<file path="config.mk">
export PLATFORM = ihp-sg13g2
export DESIGN_NAME = rr_stream_mux
export DESIGN_NICKNAME = d
export VERILOG_FILES = /design/src/rtl/rr_stream_mux.sv
export SDC_FILE = /design/constraint.sdc
export NUM_CORES = 1
export LEC_CHECK = 0
export BUFFER_PORTS_ARGS = -buffer_cell sg13g2_buf_4
export CORE_ASPECT_RATIO = 0.7
export CORE_MARGIN = 22
export CORE_UTILIZATION = 55
export DETAILED_ROUTE_END_ITERATION = 7
export PLACE_DENSITY_LB_ADDON = 0.15
export SYNTH_ARGS = -nofsm -noshare
export SYNTH_HDL_FRONTEND = slang
export SYNTH_SLANG_ARGS = --single-unit
</file>
<file path="constraint.sdc">
create_clock -name clk -period 7.2 [get_ports clk]
set_clock_uncertainty 0.2 [all_clocks]
set_input_delay 1.44 -clock clk [delete_from_list [all_inputs] [get_ports clk]]
set_output_delay 1.44 -clock clk [all_outputs]
set_load 0.02 [all_outputs]
</file>
<file path="src/rtl/rr_stream_mux.sv">
// N-to-1 stream mux with round-robin arbitration; 1-cycle latency, full throughput, holds output under backpressure.
// Define RR_STREAM_MUX_FIXED_PRIO_EN to replace round-robin with fixed lowest-index-wins priority.
module rr_stream_mux #(
  parameter int N = 8,
  parameter int W = 8
) (
  input  logic                                clk,
  input  logic                                rst,
  input  logic [N*W-1:0]                      in_data,
  input  logic [N-1:0]                        in_valid,
  output logic [N-1:0]                        in_ready,
  output logic [W-1:0]                        out_data,
  output logic                                out_valid,
  input  logic                                out_ready,
  output logic [((N > 1) ? $clog2(N) : 1)-1:0] out_ch
);

  localparam int CW = (N > 1) ? $clog2(N) : 1;

  logic          load_en;
  logic          found;
  logic [CW-1:0] gnt_idx;
  int            idx;

  logic [W-1:0]  out_data_q, out_data_d;
  logic          out_valid_q, out_valid_d;
  logic [CW-1:0] out_ch_q, out_ch_d;
`ifndef RR_STREAM_MUX_FIXED_PRIO_EN
  logic [CW-1:0] ptr_q, ptr_d;
`endif

  assign load_en = !out_valid_q || out_ready;

  // Search order starts at ptr and wraps; fixed-priority build always starts at 0.
  always_comb begin
    found   = 1'b0;
    gnt_idx = '0;
    idx     = 0;
    for (int i = 0; i < N; i++) begin
`ifdef RR_STREAM_MUX_FIXED_PRIO_EN
      idx = i;
`else
      idx = int'(ptr_q) + i;
      if (idx >= N) idx = idx - N;
`endif
      if (!found && in_valid[CW'(idx)]) begin
        found   = 1'b1;
        gnt_idx = CW'(idx);
      end
    end
  end

  assign in_ready = (load_en && !rst && found) ? (N'(1) << gnt_idx) : '0;

  always_comb begin
    out_data_d  = out_data_q;
    out_valid_d = out_valid_q;
    out_ch_d    = out_ch_q;
`ifndef RR_STREAM_MUX_FIXED_PRIO_EN
    ptr_d       = ptr_q;
`endif
    if (load_en) begin
      if (found) begin
        out_data_d  = in_data[gnt_idx*W +: W];
        out_valid_d = 1'b1;
        out_ch_d    = gnt_idx;
`ifndef RR_STREAM_MUX_FIXED_PRIO_EN
        ptr_d       = (gnt_idx == CW'(N-1)) ? '0 : gnt_idx + CW'(1);
`endif
      end else begin
        out_valid_d = 1'b0;
      end
    end
  end

  always_ff @(posedge clk) begin
    if (rst) begin
      out_data_q  <= '0;
      out_valid_q <= 1'b0;
      out_ch_q    <= '0;
`ifndef RR_STREAM_MUX_FIXED_PRIO_EN
      ptr_q       <= '0;
`endif
    end else begin
      out_data_q  <= out_data_d;
      out_valid_q <= out_valid_d;
      out_ch_q    <= out_ch_d;
`ifndef RR_STREAM_MUX_FIXED_PRIO_EN
      ptr_q       <= ptr_d;
`endif
    end
  end

  assign out_data  = out_data_q;
  assign out_valid = out_valid_q;
  assign out_ch    = out_ch_q;

endmodule

</file>
<file path="ihp-sg13g2_excerpts/config.mk">
# Some lines of ihp-sg13g2/config.mk
# A value set with ?= is a default, which the design's own settings replace.
export DONT_USE_CELLS += \
sg13g2_lgcp_1 \
sg13g2_sighold \
sg13g2_slgcp_1 \
sg13g2_dfrbp_2
export CORE_MARGIN ?= 17.5
export PLACE_DENSITY ?= 0.65
export MIN_ROUTING_LAYER    ?= Metal2
export MAX_ROUTING_LAYER    ?= Metal5
</file>
<file path="ihp-sg13g2_excerpts/tech.lef">
# Some lines of ihp-sg13g2/lef/sg13g2_tech.lef
LAYER Metal2
  TYPE ROUTING ;
  DIRECTION VERTICAL ;
  PITCH 0.48 ;
  WIDTH 0.20 ;
END Metal2
LAYER Metal3
  TYPE ROUTING ;
  DIRECTION HORIZONTAL ;
  PITCH 0.42 ;
  WIDTH 0.20 ;
END Metal3
LAYER Metal4
  TYPE ROUTING ;
  DIRECTION VERTICAL ;
  PITCH 0.48 ;
  WIDTH 0.20 ;
END Metal4
LAYER Metal5
  TYPE ROUTING ;
  DIRECTION HORIZONTAL ;
  PITCH 0.42 ;
  WIDTH 0.20 ;
END Metal5
# Some lines of ihp-sg13g2/lef/sg13g2_stdcell.lef
SITE CoreSite
  CLASS CORE ;
  SIZE 0.48 BY 3.78 ;
END CoreSite
</file>
<file path="ihp-sg13g2_excerpts/setRC.tcl">
# Some lines of ihp-sg13g2/setRC.tcl
# Resistance in kohm and capacitance in pF, per um of wire. Final timing uses extracted values instead.
set_layer_rc -layer Metal2 -resistance 2.53519E-03 -capacitance 1.69121E-04
set_layer_rc -layer Metal3 -resistance 1.54329E-03 -capacitance 1.82832E-04
set_layer_rc -layer Metal4 -resistance 6.31424E-04 -capacitance 1.66454E-04
set_layer_rc -layer Metal5 -resistance 6.84051E-04 -capacitance 8.57431E-05
set_wire_rc -signal -resistance 2.07259E-03 -capacitance 1.73072E-04
set_wire_rc -clock -resistance 2.48603E-03 -capacitance 1.44812E-04
</file>
<file path="ihp-sg13g2_excerpts/cells.lib">
/* An excerpt, not the whole library; the values are those that the flow read. It holds, for a
   selection of cell families, the type with the most total area after synthesis of the first run.
   Some cells of the worst setup path after layout of the first run are included. Some of that
   path's arcs have their delay table, in full. The other tables are samples, cut to their first
   index points. Everything else is left out. */
/* ihp-sg13g2/lib/sg13g2_stdcell_typ_1p20V_25C.lib */
library (sg13g2_stdcell_typ_1p20V_25C) {
  delay_model : table_lookup;
  capacitive_load_unit (1,pf);
  leakage_power_unit : "1pW";
  time_unit : "1ns";
  voltage_unit : "1V";
  nom_temperature : 25;
  nom_voltage : 1.2;
  operating_conditions (sg13g2_stdcell_typ_1p20V_25C) {
    process : 1;
    temperature : 25;
    voltage : 1.2;
  }
  lu_table_template (TIMING_DELAY_7x7ds1) {
    variable_1 : input_net_transition;
    variable_2 : total_output_net_capacitance;
  }
  power_lut_template (passive_POWER_7x1ds1) {
    variable_1 : input_transition_time;
  }
  cell (sg13g2_and2_1) {
    area : 9.072;
    pin (X) {
      direction : "output";
      function : "(A*B)";
      timing () {
        related_pin : "B";
        timing_sense : positive_unate;
        timing_type : combinational;
        cell_fall (TIMING_DELAY_7x7ds1) {
          index_1 ("0.0186, 0.0966, 0.174, 0.3294, 0.6408, 1.263, 2.5074");
          index_2 ("0.001, 0.0234, 0.039, 0.0648, 0.108, 0.18, 0.3");
          values ( \
            "0.0614448, 0.117965, 0.153018, 0.210706, 0.306659, 0.466508, 0.732921", \
            "0.0973659, 0.155017, 0.190214, 0.247848, 0.344, 0.503835, 0.770086", \
            "0.120862, 0.179861, 0.215178, 0.272913, 0.36892, 0.528953, 0.795142", \
            "0.154212, 0.216689, 0.252002, 0.309939, 0.406068, 0.566132, 0.832455", \
            "0.199945, 0.269128, 0.304506, 0.362277, 0.458214, 0.618285, 0.88465", \
            "0.256306, 0.336777, 0.373573, 0.431159, 0.526749, 0.68673, 0.952606", \
            "0.325908, 0.424188, 0.463893, 0.524454, 0.62005, 0.77953, 1.04597" \
          );
        }
      }
    }
    pin (A) {
      direction : "input";
      capacitance : 0.00254256;
    }
    pin (B) {
      direction : "input";
      capacitance : 0.00253612;
    }
  }
  cell (sg13g2_buf_1) {
    area : 7.2576;
    pin (X) {
      direction : "output";
      function : "A";
      timing () {
        related_pin : "A";
        timing_sense : positive_unate;
        timing_type : combinational;
        cell_fall (TIMING_DELAY_7x7ds1) {
          index_1 ("0.0186, 0.0966, 0.174, 0.3294, 0.6408, 1.263, 2.5074");
          index_2 ("0.001, 0.0234, 0.039, 0.0648, 0.108, 0.18, 0.3");
          values ( \
            "0.0526983, 0.107891, 0.142774, 0.200168, 0.296146, 0.455843, 0.722237", \
            "0.0854813, 0.142136, 0.177085, 0.234525, 0.330515, 0.491617, 0.756459", \
            "0.105421, 0.163464, 0.198522, 0.256115, 0.352066, 0.511884, 0.778005", \
            "0.132725, 0.194589, 0.229552, 0.287209, 0.383192, 0.54323, 0.809102", \
            "0.16867, 0.237272, 0.27227, 0.32979, 0.425438, 0.585066, 0.851331", \
            "0.212305, 0.292907, 0.329177, 0.387075, 0.482603, 0.641712, 0.908017", \
            "0.262584, 0.362418, 0.402889, 0.463657, 0.559591, 0.719389, 0.985341" \
          );
        }
      }
    }
    pin (A) {
      direction : "input";
      capacitance : 0.00226339;
    }
  }
  cell (sg13g2_dfrbpq_1) {
    area : 48.9888;
    cell_leakage_power : 510.516;
    pin (Q) {
      direction : "output";
      function : "IQ";
    }
    pin (CLK) {
      direction : "input";
      capacitance : 0.00276968;
      internal_power () {
        rise_power (passive_POWER_7x1ds1) {
          index_1 ("0.0186, 0.0966");
          values ( \
            "0.0110468, 0.0106605" \
          );
        }
      }
    }
    pin (D) {
      direction : "input";
      capacitance : 0.00141962;
    }
    pin (RESET_B) {
      direction : "input";
      capacitance : 0.00508666;
    }
    ff (IQ,IQN) {
      clear : "RESET_B'";
      clocked_on : "CLK";
      next_state : "D";
    }
  }
  cell (sg13g2_mux2_1) {
    area : 18.144;
    cell_leakage_power : 246.339;
    pin (X) {
      direction : "output";
      function : "(!S*A0)+(S*A1)";
    }
    pin (A0) {
      direction : "input";
      capacitance : 0.00278055;
    }
    pin (A1) {
      direction : "input";
      capacitance : 0.00288461;
    }
    pin (S) {
      direction : "input";
      capacitance : 0.00505031;
    }
  }
  cell (sg13g2_mux4_1) {
    area : 38.1024;
    pin (X) {
      direction : "output";
      function : "(A0*(!S0*!S1))+(A1*(S0*!S1))+(A2*(!S0*S1))+(A3*(S0*S1))";
      timing () {
        related_pin : "A2";
        timing_sense : positive_unate;
        timing_type : combinational;
        cell_fall (TIMING_DELAY_7x7ds1) {
          index_1 ("0.0186, 0.0966, 0.174, 0.3294, 0.6408, 1.263, 2.5074");
          index_2 ("0.001, 0.0234, 0.039, 0.0648, 0.108, 0.18, 0.3");
          values ( \
            "0.169884, 0.250933, 0.290518, 0.351305, 0.448405, 0.608069, 0.873406", \
            "0.201829, 0.282889, 0.322916, 0.383259, 0.48058, 0.640507, 0.905618", \
            "0.227137, 0.308401, 0.348543, 0.40936, 0.506572, 0.666273, 0.931593", \
            "0.26871, 0.352597, 0.393311, 0.454309, 0.551826, 0.71173, 0.977068", \
            "0.330393, 0.419352, 0.461079, 0.523465, 0.621845, 0.782009, 1.04729", \
            "0.414134, 0.513587, 0.557748, 0.622727, 0.72157, 0.882173, 1.14754", \
            "0.521825, 0.639629, 0.688975, 0.756961, 0.860346, 1.02188, 1.28795" \
          );
        }
      }
    }
    pin (A0) {
      direction : "input";
      capacitance : 0.0027824;
    }
    pin (A1) {
      direction : "input";
      capacitance : 0.00275974;
    }
    pin (A2) {
      direction : "input";
      capacitance : 0.00278105;
    }
    pin (A3) {
      direction : "input";
      capacitance : 0.00284281;
    }
    pin (S0) {
      direction : "input";
      capacitance : 0.00824878;
    }
    pin (S1) {
      direction : "input";
      capacitance : 0.00501805;
    }
  }
  cell (sg13g2_o21ai_1) {
    area : 9.072;
    cell_leakage_power : 126.64;
    pin (Y) {
      direction : "output";
      function : "!((A1+A2)*B1)";
    }
    pin (A1) {
      direction : "input";
      capacitance : 0.00337155;
    }
    pin (A2) {
      direction : "input";
      capacitance : 0.0033406;
    }
    pin (B1) {
      direction : "input";
      capacitance : 0.00320963;
    }
  }
}
</file>
Word-level counts from Yosys, hierarchy flattened
Cells that the tools add are included.
{"block": "classes", "add_sub_neg": 16, "magnitude_cmp": 16, "n_eq_ne": 1, "shift": 2, "n_mux": 51, "n_reduce_logical": 20}
{"cell": "64-bit by 7-bit variable part select with 8-bit output", "n": 1}
{"cell": "3-bit two-way mux", "n": 17}
{"cell": "3-bit by 5-bit < comparator with 1-bit output, second input constant", "n": 8}
{"cell": "4-bit greater-or-equal comparator, second input constant", "n": 7}
{"cell": "1-bit two-way mux", "n": 25}
{"cell": "1-bit binary-select mux with 3-bit select", "n": 8}
{"cell": "3-bit by 1-bit subtractor with 3-bit output, second input constant", "n": 8}
{"cell": "3-bit by 3-bit adder with 4-bit output, second input constant", "n": 4}
{"cell": "1-bit logical AND", "n": 9}
{"cell": "1-bit logical NOT", "n": 9}
{"cell": "3-bit by 2-bit adder with 4-bit output, second input constant", "n": 2}
{"cell": "8-bit two-way mux", "n": 1}
{"cell": "1-bit by 3-bit << shifter with 8-bit output, first input constant", "n": 1}
{"cell": "3-bit by 1-bit adder with 4-bit output, second input constant", "n": 1}
{"cell": "3-bit by 4-bit greater-or-equal comparator with 1-bit output, second input constant", "n": 1}
{"cell": "3-bit by 1-bit adder with 3-bit output, second input constant", "n": 1}
{"cell": "3-bit equality test, second input constant", "n": 1}
{"cell": "2-bit AND reduction", "n": 1}
{"cell": "1-bit logical OR", "n": 1}
{"block": "word_totals", "regBits": 15, "word_cells": 110}

Logic depth before layout (Yosys ltp)
Gate-level depths: netlist of the first run.
{"block": "logic_depth", "ltp_word": 29, "depth_mapped": 14, "mapped_depth_nobuf": 10}

Worst setup path before layout of the first run
Ideal clock, no wire load.
{"block": "synth_path", "path_kind": "input to output", "from": "input port in_valid[4]", "to": "output port in_ready[3]", "arrival_time_ns": 2.869, "required_time_ns": 5.560, "path_slack_ns": 2.691, "cell_stages": 10, "n_path_buf": 2, "path_cell_list": "buf_8 mux4_1 nand2b_1 a221oi_1 a21oi_2 and3_1 a21oi_2 buf_4 and2_2 and2_1"}
{"block": "synth_between", "elab_chain_cells": 27, "elab_cells_between_ends": 57}
{"item": "from (decl)", "line": "10", "rtl": "input logic [N-1:0] in_valid,"}
{"item": "1-bit binary-select mux with 3-bit select", "line": "46", "rtl": "if (!found && in_valid[CW'(idx)]) begin"}
{"item": "1-bit two-way mux (implied by the code) (2 in series)", "line": "46"}
{"item": "1-bit two-way mux", "line": "46"}
{"item": "1-bit logical NOT", "line": "46"}
{"item": "1-bit logical AND", "line": "46"}
{"item": "1-bit two-way mux", "line": "46"}
{"item": "1-bit logical NOT", "line": "46"}
{"item": "1-bit logical AND", "line": "46"}
{"item": "[10 not listed]"}
{"item": "1-bit logical NOT", "line": "46"}
{"item": "1-bit logical AND", "line": "46"}
{"item": "1-bit two-way mux", "line": "46"}
{"item": "1-bit logical NOT", "line": "46"}
{"item": "1-bit logical AND", "line": "46"}
{"item": "3-bit two-way mux / 1-bit two-way mux (equally long branches)", "line": "46"}
{"item": "1-bit by 3-bit << shifter with 8-bit output / 1-bit logical AND (equally long branches)", "line": "53", "rtl": "assign in_ready = (load_en && !rst && found) ? (N'(1) << gnt_idx) : '0;"}
{"item": "8-bit two-way mux *", "line": "53"}
{"item": "to (decl)", "line": "11", "rtl": "output logic [N-1:0] in_ready,"}
Mark *: on every way between the ends. The rest lies on a longest branch, timed or not. The select of a mux whose other input is x is not followed.

Worst setup path in the final report of the first run
{"block": "layout_path", "from": "input port in_valid[4]", "to": "output port in_ready[7]"}
Same word-level chain as after synthesis.

Use of the excerpt's cells after synthesis of the first run
{"lib_cell": "dfrbpq_1", "n": 15, "total_area_um2": 734.8}
{"lib_cell": "mux2_1", "n": 26, "total_area_um2": 471.7}
{"lib_cell": "mux4_1", "n": 10, "total_area_um2": 381.0}
{"lib_cell": "o21ai_1", "n": 21, "total_area_um2": 190.5}
{"lib_cell": "and2_1", "n": 20, "total_area_um2": 181.4}
{"lib_cell": "buf_1", "n": 5, "total_area_um2": 36.3}
{"lib_cell": "other types (29)", "n": 181, "total_area_um2": 1933.6}
{"lib_cell": "all cells", "n": 278, "total_area_um2": 3929.4}

Slew, load and delay along the final worst setup path of the first run
With extracted wires. A load is pins plus wire; the timer also models wire resistance, so a delay can differ from the table's value at that load.
{"block": "layout_path_start", "path_kind": "input to output", "port_arrival_ns": 1.4400}
{"lib_cell": "buf_4", "pins": "A->X", "edge_in_out": "fall->fall", "input_wire_delay_ns": 0.0000, "input_slew_ns": 0.0001, "fanout": 4, "load_pF": 0.0144, "cell_delay_ns": 0.0628, "t_out_ns": 1.5028}
{"lib_cell": "buf_1", "pins": "A->X", "edge_in_out": "fall->fall", "input_wire_delay_ns": 0.0001, "input_slew_ns": 0.0249, "fanout": 6, "load_pF": 0.0275, "cell_delay_ns": 0.1196, "t_out_ns": 1.6225}
{"lib_cell": "mux4_1", "pins": "A2->X", "edge_in_out": "fall->fall", "input_wire_delay_ns": 0.0002, "input_slew_ns": 0.0909, "fanout": 8, "load_pF": 0.0392, "cell_delay_ns": 0.3204, "t_out_ns": 1.9431}
{"lib_cell": "nand2b_1", "pins": "A_N->Y", "edge_in_out": "fall->fall", "input_wire_delay_ns": 0.0009, "input_slew_ns": 0.1423, "fanout": 1, "load_pF": 0.0038, "cell_delay_ns": 0.1186, "t_out_ns": 2.0627}
{"lib_cell": "a221oi_1", "pins": "A2->Y", "edge_in_out": "fall->rise", "input_wire_delay_ns": 0.0000, "input_slew_ns": 0.0610, "fanout": 4, "load_pF": 0.0244, "cell_delay_ns": 0.3436, "t_out_ns": 2.4063}
{"lib_cell": "a21oi_2", "pins": "A1->Y", "edge_in_out": "rise->fall", "input_wire_delay_ns": 0.0003, "input_slew_ns": 0.3574, "fanout": 2, "load_pF": 0.0083, "cell_delay_ns": 0.1343, "t_out_ns": 2.5408}
{"lib_cell": "and2_1", "pins": "B->X", "edge_in_out": "fall->fall", "input_wire_delay_ns": 0.0000, "input_slew_ns": 0.0942, "fanout": 2, "load_pF": 0.0070, "cell_delay_ns": 0.1116, "t_out_ns": 2.6524}
{"lib_cell": "a221oi_1", "pins": "A2->Y", "edge_in_out": "fall->rise", "input_wire_delay_ns": 0.0000, "input_slew_ns": 0.0335, "fanout": 1, "load_pF": 0.0043, "cell_delay_ns": 0.1538, "t_out_ns": 2.8062}
{"lib_cell": "a21o_2", "pins": "B1->X", "edge_in_out": "rise->rise", "input_wire_delay_ns": 0.0000, "input_slew_ns": 0.1266, "fanout": 5, "load_pF": 0.0200, "cell_delay_ns": 0.1327, "t_out_ns": 2.9390}
{"lib_cell": "and2_2", "pins": "B->X", "edge_in_out": "rise->rise", "input_wire_delay_ns": 0.0003, "input_slew_ns": 0.0584, "fanout": 3, "load_pF": 0.0136, "cell_delay_ns": 0.1250, "t_out_ns": 3.0642}
{"lib_cell": "and2_1", "pins": "B->X", "edge_in_out": "rise->rise", "input_wire_delay_ns": 0.0002, "input_slew_ns": 0.0492, "fanout": 1, "load_pF": 0.0050, "cell_delay_ns": 0.0952, "t_out_ns": 3.1596}
{"lib_cell": "buf_4", "pins": "A->X", "edge_in_out": "rise->rise", "input_wire_delay_ns": 0.0000, "input_slew_ns": 0.0388, "fanout": 1, "load_pF": 0.0241, "cell_delay_ns": 0.1005, "t_out_ns": 3.2602}
{"block": "layout_capture", "arrival_time_ns": 3.2606, "required_time_ns": 5.5600, "path_slack_ns": 2.2994}

==> flow_metrics.tcl, run 1 <==
set metrics [dict create \
    status "finished, final reports clean" \
    dr_wl_metal4_um 322 \
    ys.flop_type "dfrbpq_1" \
    finalSetupTns_ns 0 \
    finalCritPeriodShare_pct 68.06 \
    start_util_pct 57.30 \
    die_y_um 114.7 \
    tightest_slew_ns 0.3574 \
    p_comb_share_pct 73.2 \
    setup_viol 0 \
    yosysSeqAreaShare_pct 18.70 \
    syn_avg_cell_area_um2 14.14 \
    critPathCaptureType "primary output" \
    hold_viol 0 \
    viasPerCell 6.051 \
    ant_nets 0 \
    reg2reg_depth 13 \
    grt_pass1_wl_mm 16.43 \
    fin_nets 471 \
    clk_pin_slew_ns 0.03 \
    r2r_start "ptr_q[1]$_SDFFE_PP0P_" \
    route.metal3.wl_mm 4.930 \
    p_per_area_mw_per_mm2 158.8 \
    cts_tree "done" \
    cts_hold_buffers 0 \
    core_mm2 0.006858 \
    drt_iter0_drc 129 \
    synth_common_cells "mux2_1, o21ai_1, and2_1, nor2_1, inv_1" \
    synth.ff_latch_count 15 \
    yosysWarnings 1 \
    pwr-share-seq_pct 21.0 \
    grt_pass1_vias 2406 \
    crit_required_ns 5.56 \
    cp.arrival_ns 3.26 \
    post-cts-setup-buffers 0 \
    clk_latency_ns 0.18 \
    cts_resized 0 \
    drcViolationCount 0 \
    power_frac_clock_pct 5.8 \
    grt_usage_pct 8.795 \
    wire_per_inst_um 27.44 \
    wirelength_mm 10.84 \
    synth_top_area_share_pct 18.70 \
    max_freq_ghz 0.2041 \
    via_count 2390 \
    crit_fanout 8 \
    die_w_um 145.0 \
    worstReg2RegEnd "out_data[3]$_SDFFE_PP0P_" \
    utilization_pct 77.09 \
    grt_start_max_net_pins 9 \
    cell_internal_pwr_mw 0.4896 \
    cts-buffers-inserted 5 \
    slew_viol_final 0 \
    synth_mux_area_share_pct 21.70 \
    crit_end "in_ready[7]" \
    cts-root-buf "buf_4" \
    synthTopCellsByArea "dfrbpq_1, mux2_1, mux4_1" \
    synth_comb_area_leader "simple AND/OR/NAND/NOR gates" \
    antenna_cells 0 \
    dr.pass1.iters 4 \
    synth-simple-area-share_pct 25.17 \
    synth_xor_area_share_pct 1.108 \
    crit_type "in -> out" \
    synth_compound_area_share_pct 21.09 \
    syn_area_mm2 0.003930 \
    clock_sinks 15 \
    drv_fanout 0 \
    switching_power_mw 0.3497 \
    clk_path_buf_depth 2 \
    hpwlAfterDp_mm 9.499 \
    r2r_slack_ns 4.01 \
    core.rowCount 18 \
    yosysTopAreaCell "dfrbpq_1" \
    hp-class "reg -> reg" \
    period_minus_slack_ns 4.901 \
    wl_metal2_mm 5.572 \
    cts-htree-levels 2 \
    cp-start-kind "input port" \
    p_sw_share_pct 41.66 \
    syn_to_final_growth_pct 34.53 \
    ys_types 35 \
    drv_cap 0 \
    syn_inst 278 \
    antenna_found_initial 0 \
    grt_overflow 0 \
    place.gp.congestion 0.5889 \
    hold_path_depth 1 \
    p_leak_nw 139.0 \
    relSlewSlack_pct 85.75 \
    startpoint "in_valid[4]" \
    port_buffers 94 \
    ir_drop_mv 1.686 \
    final_layout_size_suffix_gt1_share_pct 26.84 \
    ioPinCount 95 \
    holdWs_ns 0.1147 \
    synth_most_common_cell "mux2_1" \
    rsz0062_at_grt "no" \
    die_area_mm2 0.01664 \
    taps 0 \
]
## power by group through the flow
stage | logic [mW] | registers [mW] | clock network [mW]
floorplan | 0.484 | 0.187 | 0
global route | 0.664 | 0.178 | 0.0537
detailed placement | 0.606 | 0.177 | 0
CTS | 0.609 | 0.176 | 0.0496
global placement | 0.597 | 0.176 | 0
finish | 0.615 | 0.176 | 0.0490
## registers in the layout, indices dropped and copies added (netlist names)
register,cells
out_ch,3
out_data,8
out_valid,1
ptr_q,3
## through the flow
| stage | worst slack, ns | cells | cell area [um^2] | power, mW |
|---|---|---|---|---|
| floorplan | 2.691 | 292 | 4032 | 0.6713 |
| global placement | 2.405 | 389 | 5209 | 0.7730 |
| detailed placement | 2.326 | 389 | 5209 | 0.7831 |
| CTS | 2.318 | 395 | 5287 | 0.8341 |
| global route | 2.136 | 395 | 5287 | 0.8961 |
| finish | 2.299 | 395 | 5287 | 0.8394 |
## worst max-delay path, cell delays in order
cell	delay, ns
buf_4	0.06
buf_1	0.12
mux4_1	0.32
nand2b_1	0.12
a221oi_1	0.34
a21oi_2	0.13
and2_1	0.11
a221oi_1	0.15
a21o_2	0.13
and2_2	0.12
and2_1	0.10
buf_4	0.10
## kinds of logic after synthesis
family	Yosys count
AOI/OAI and AO/OA	76
xor gates and xnor gates	3
buffers and inverters	41
muxes	36
DFF	15
and+or+nand+nor	106
other	1
## cell type report
class                      count  area (um^2)
clock inverter                 1        5.443
clock buffer                   5        72.58
tie                           15        108.9
timing repair buffer         120         1553
inverter                      18        97.98
multi-input combinational    221         2714
sequential                    15        734.8
fill                         320         1571
## placed cells by master (no fill, tap or decap), types with 15 or more instances in the layout
cell type   n
tiehi      15
a22oi_1    15
mux2_1     26
o21ai_1    21
and2_1     20
dfrbpq_1   15
inv_1      19
buf_4      99
buf_1      26
a21oi_1    17
nor2_1     20
## worst min-delay path by stage
stage	start	end	slack [ns]
after floorplan	out_valid$_SDFFE_PP0P_	out_valid$_SDFFE_PP0P_	0.15
after global placement	out_ch[2]$_SDFFE_PP0P_	out_ch[2]$_SDFFE_PP0P_	0.10
after detailed placement	out_ch[2]$_SDFFE_PP0P_	out_ch[2]$_SDFFE_PP0P_	0.11
after CTS	out_ch[2]$_SDFFE_PP0P_	out_ch[2]$_SDFFE_PP0P_	0.12
after global routing	out_ch[2]$_SDFFE_PP0P_	out_ch[2]$_SDFFE_PP0P_	0.13
final	out_ch[2]$_SDFFE_PP0P_	out_ch[2]$_SDFFE_PP0P_	0.11
## per-layer routing
layer   GRT usage, %  vias up  share of wire [%]
Metal3         14.34       67                 45
Metal4        0.1475        4                3.0
Metal1             -     1249                  -
Metal2         21.86     1070                 51
Metal5             0        -               0.11
Power figures use the tool's default switching activity.
==> inputs of run 2 (changes only) <==
ABC_AREA = 1   (was not set)
CORE_UTILIZATION = 51   (was 55)
clock period = 5.1 ns   (was 7.2 ns; I/O delays follow)
==> flow_metrics.tcl, run 2 <==
set metrics [dict create \
    clk_latency_ns 0.18 \
    start_util_pct 52.88 \
    tightest_slew_ns 0.3441 \
    hp-class "reg -> reg" \
    cts-htree-levels 2 \
    final_cell_mix "nand2_1, buf_4, nand3_1" \
    ys.flop_type "dfrbpq_1" \
    syn_to_final_growth_pct 41.87 \
    cp.arrival_ns 2.82 \
    grt_pass1_vias 2599 \
    startpoint "in_valid[5]" \
    r2r_start "ptr_q[0]$_SDFFE_PP0P_" \
    antenna_found_initial 0 \
    max_freq_ghz 0.2477 \
    syn_area_mm2 0.003593 \
    taps 0 \
    pre_cts_ws_ns 1.091 \
    core.rowCount 18 \
    post-cts-setup-buffers 0 \
    clk_path_buf_depth 2 \
    antenna_cells 0 \
    drcViolationCount 0 \
    slew_viol_final 0 \
    finalSetupTns_ns 0 \
    grt_overflow 0 \
    period_minus_slack_ns 4.036 \
    reg2reg_depth 20 \
    cts_resized 0 \
    drt_iter0_drc 156 \
    final_common_cell "nand2_1" \
    cts_hold_buffers 0 \
    largest_reg_flops 8 \
    yosysSeqAreaShare_pct 20.45 \
    drv_fanout 0 \
    crit_type "in -> out" \
    clk_pin_slew_ns 0.03 \
    grt_start_max_net_pins 9 \
    viasPerCell 5.505 \
    die_area_mm2 0.01648 \
    crit_end "in_ready[3]" \
    synth.ff_latch_count 15 \
    dr.pass1.iters 4 \
    final_layout_size_suffix_gt1_share_pct 23.49 \
    rsz0062_at_grt "no" \
    critPathCaptureType "primary output" \
    hold_viol 0 \
    wl_metal2_mm 5.449 \
    fin_nets 557 \
    setup_viol 0 \
    place.gp.congestion 0.5825 \
    cts-root-buf "buf_4" \
    timing.final.ws_setup_ns 1.064 \
    status "finished, final reports clean" \
    utilization_pct 75.03 \
    synth_most_common_cell "nand2_1" \
    ioPinCount 95 \
    crit_required_ns 3.88 \
    cp-start-kind "input port" \
    synth_common_cells "nand2_1, nand3_1, nor2_1, inv_1, nor2b_1" \
    die_w_um 144.3 \
    hpwlAfterDp_mm 9.875 \
    port_buffers 94 \
    worstReg2RegEnd "out_data[6]$_SDFFE_PP0P_" \
    cts-buffers-inserted 5 \
    clock_sinks 15 \
    core_mm2 0.006793 \
    grt_usage_pct 9.127 \
    r2r_slack_ns 2.12 \
    drv_cap 0 \
    grt_pass1_wl_mm 16.98 \
    synthTopCellsByArea "nand2_1, dfrbpq_1, nand3_1" \
    crit_fanout 7 \
    cts_tree "done" \
    die_y_um 114.2 \
    dr_wl_metal4_um 512 \
    syn_inst 363 \
    via_count 2648 \
    ys_types 27 \
    ant_nets 0 \
    wirelength_mm 11.23 \
    finalCritPeriodShare_pct 79.14 \
    route.metal3.wl_mm 5.265 \
    wire_per_inst_um 23.34 \
    yosysTopAreaCell "nand2_1" \
    synth_top_area_share_pct 28.69 \
    syn_avg_cell_area_um2 9.897 \
    yosysWarnings 1 \
    relSlewSlack_pct 86.28 \
]
==> run 2: cell types whose count changed after synthesis, moves of 14 or more <==
cell | before | now
nand3_1 | 13 | 47
nor2b_1 | 6 | 23
a22oi_1 | 15 | 1
nor2_1 | 20 | 37
mux2_1 | 26 | 0
and2_1 | 20 | 0
nand2_1 | 11 | 142
==> run 2: cells by family after synthesis <==
kind of cell	after synthesis	synth area share [%]
buffers and inverters	39	8.535
xor gates and xnor gates	4	1.616
DFF	15	20.45
AOI/OAI and AO/OA	36	9.292
other	1	0.2020
and+or+nand+nor	268	59.90
==> run 2: area by class of cell <==
| class | count | area (um^2) |
|---|---|---|
| flip-flops and latches | 15 | 734.8 |
| fillers | 368 | 1696 |
| tie cells | 15 | 108.9 |
| multi-input cells | 308 | 2544 |
| inverters | 26 | 143.3 |
| clock inverters | 1 | 5.443 |
| clock buffers | 5 | 72.58 |
| repair buffers | 111 | 1488 |
==> run 2: stage by stage <==
| step | instance area (um^2) | hold WS [ns] | instances |
|---|---|---|---|
| CTS | 5097 | 0.09893 | 481 |
| global placement | 5019 | 0.08544 | 475 |
| detailed placement | 5019 | 0.08740 | 475 |
| floorplan | 3694 | 0.1304 | 377 |
| global route | 5097 | 0.1048 | 481 |
| finish | 5097 | 0.09505 | 481 |
==> run 2: worst min path at each step <==
stage | start | slack, ns | end | cells after the start
2_1_floorplan | out_ch[0]$_SDFFE_PP0P_ | 0.13 | out_ch[0]$_SDFFE_PP0P_ | 2
3_3_place_gp | out_data[5]$_SDFFE_PP0P_ | 0.09 | out_data[5]$_SDFFE_PP0P_ | 2
3_5_place_dp | out_data[6]$_SDFFE_PP0P_ | 0.09 | out_data[6]$_SDFFE_PP0P_ | 2
4_1_cts | out_data[5]$_SDFFE_PP0P_ | 0.1 | out_data[5]$_SDFFE_PP0P_ | 2
5_1_grt | out_data[6]$_SDFFE_PP0P_ | 0.10 | out_data[6]$_SDFFE_PP0P_ | 2
6_report | out_data[5]$_SDFFE_PP0P_ | 0.1 | out_data[5]$_SDFFE_PP0P_ | 2
==> run 2: critical path: stages <==
cell and delay (ns):
buf_4 0.06, nand2_1 0.05, nand3_1 0.15, nand2_1 0.10, nor2_1 0.06, o21ai_1 0.10
nand3b_1 0.09, a21oi_1 0.08, nand2b_1 0.08, nand3_1 0.29, inv_1 0.26, nand2_1 0.18
nor2_1 0.14, buf_4 0.14
==> run 2: routing by layer <==
layer	share of wire (%)	vias up	track usage [%]
Metal1	-	1383	-
Metal2	49	1171	22.48
Metal3	47	94	15.13
Metal4	4.6	0	0
Metal5	0	-	0
Power of run 2 is not shown: default switching activity piles up to over one toggle a cycle in this logic, so the estimate is an artifact.
==> inputs of run 3 (changes only) <==
clock period = 4 ns   (was 5.1 ns; I/O delays follow)
==> flow_metrics.tcl, run 3 (same netlist as run 2, synthesis figures left out) <==
set metrics [dict create \
    status "finished, final reports clean" \
    place.gp.congestion 0.5787 \
    finalCritPeriodShare_pct 89.39 \
    grt_usage_pct 9.484 \
    multi_input_area_mm2 0.002544 \
    cp_common_cell "nand2_1" \
    fillCellCount 363 \
    clk_path_buf_depth 2 \
    cts-root-buf "buf_4" \
    rsz0062_at_grt "no" \
    metal3_usage_pct 16.07 \
    post-cts-setup-buffers 0 \
    clk_latency_ns 0.18 \
    antenna_found_initial 0 \
    wl_metal2_mm 5.531 \
    drcViolationCount 0 \
    largest_reg_flops 8 \
    drv_cap 0 \
    clock_sinks 15 \
    final_common_cell "nand2_1" \
    pre_cts_ws_ns 0.5035 \
    relSlewSlack_pct 85.29 \
    ioPinCount 95 \
    die_y_um 114.2 \
    period_minus_slack_ns 3.575 \
    taps 0 \
    cts_resized 0 \
    holdWs_ns 0.09438 \
    syn_to_final_growth_pct 41.87 \
    timing.final.ws_setup_ns 0.4246 \
    core_mm2 0.006793 \
    grt_start_max_net_pins 9 \
    cts_hold_buffers 0 \
    fin_nets 557 \
    port_buffers 94 \
    dr.pass1.iters 4 \
    max_stage_delay_ns 0.28 \
    final_layout_size_suffix_gt1_share_pct 23.49 \
    wirelength_mm 11.54 \
    use_metal4_pct 0.1185 \
    slowest_stage "nand3_1" \
    grt-busiest-layer "Metal2" \
    grt_overflow 0 \
    setup_viol 0 \
    start_util_pct 52.88 \
    ant_nets 0 \
    viasPerCell 5.480 \
    crit_type "in -> out" \
    clk_pin_slew_ns 0.03 \
    die_area_mm2 0.01648 \
    die_w_um 144.3 \
    cp.arrival_ns 2.58 \
    antenna_cells 0 \
    via_count 2636 \
    cts_tree "done" \
    grt_pass1_wl_mm 17.60 \
    critPathCaptureType "primary output" \
    max_freq_ghz 0.2797 \
    dr_wl_metal4_um 476 \
    wire_per_inst_um 23.99 \
    regArea_um2 734.8 \
    hold_viol 0 \
    cts-buffers-inserted 5 \
    grt_pass1_vias 2735 \
    cp-start-kind "input port" \
    slew_viol_final 0 \
    metal2_usage_pct 22.75 \
    route.metal3.wl_mm 5.492 \
    crit_fanout 7 \
    drv_fanout 0 \
    crit_required_ns 3.00 \
    hp-class "reg -> reg" \
    final_cell_mix "nand2_1, buf_4, nand3_1" \
    core.rowCount 18 \
    crit_chain "buf_4, nand2_1, nand3_1, nand2_1, nor2_1, a21oi_1, o21ai_1, nand3b_1, a21oi_1, nand2b_1, nand3_1, inv_1, nand2_1, nor2_1, buf_4" \
    tightest_slew_ns 0.3689 \
    hpwlAfterDp_mm 10.06 \
    drt_iter0_drc 154 \
    finalSetupTns_ns 0 \
    cts-htree-levels 2 \
]
-- run 3: metrics by stage --
step / instance area [um^2] / util (%) / instances
final: 5097 / 75.03 / 481
after CTS: 5097 / 75.03 / 481
after floorplan: 3694 / - / 377
after global placement: 5019 / 73.88 / 475
after global routing: 5097 / 75.03 / 481
after detailed placement: 5019 / 73.88 / 475
-- run 3: final cells by class --
class	instances	share of cell area, %
repair buffers	111	29.19
clock inverters	1	0.1068
inverters	26	2.812
flip-flops and latches	15	14.42
multi-input cells	308	49.91
tie cells	15	2.136
clock buffers	5	1.424
-- run 3: path summary, 6_finish.rpt --
path / start / endpoint / slack, ns / cells past startpoint
setup / recovery: in_valid[3] / in_ready[3] / 0.42 / 15
hold / removal: out_ch[0]$_SDFFE_PP0P_ / out_ch[0]$_SDFFE_PP0P_ / 0.09 / 2
hold reg to reg: out_ch[0]$_SDFFE_PP0P_ / out_ch[0]$_SDFFE_PP0P_ / 0.09 / 2
setup reg to reg: ptr_q[0]$_SDFFE_PP0P_ / out_data[0]$_SDFFE_PP0P_ / 0.96 / 21
-- run 3: layer usage --
| metal | part of all wire (%) | vias up |
|---|---|---|
| Metal5 | 0.32 | - |
| Metal4 | 4.1 | 3 |
| Metal3 | 48 | 69 |
| Metal2 | 48 | 1179 |
| Metal1 | - | 1385 |
-- run 3: worst max-delay path: cells and delay by family --
kind,cells,cell delay [ns]
buffers and inverters,3,0.42
AO/OA/AOI/OAI,3,0.20
AND/OR/NAND/NOR,9,1.15
Power of run 3 is left out for the same reason.
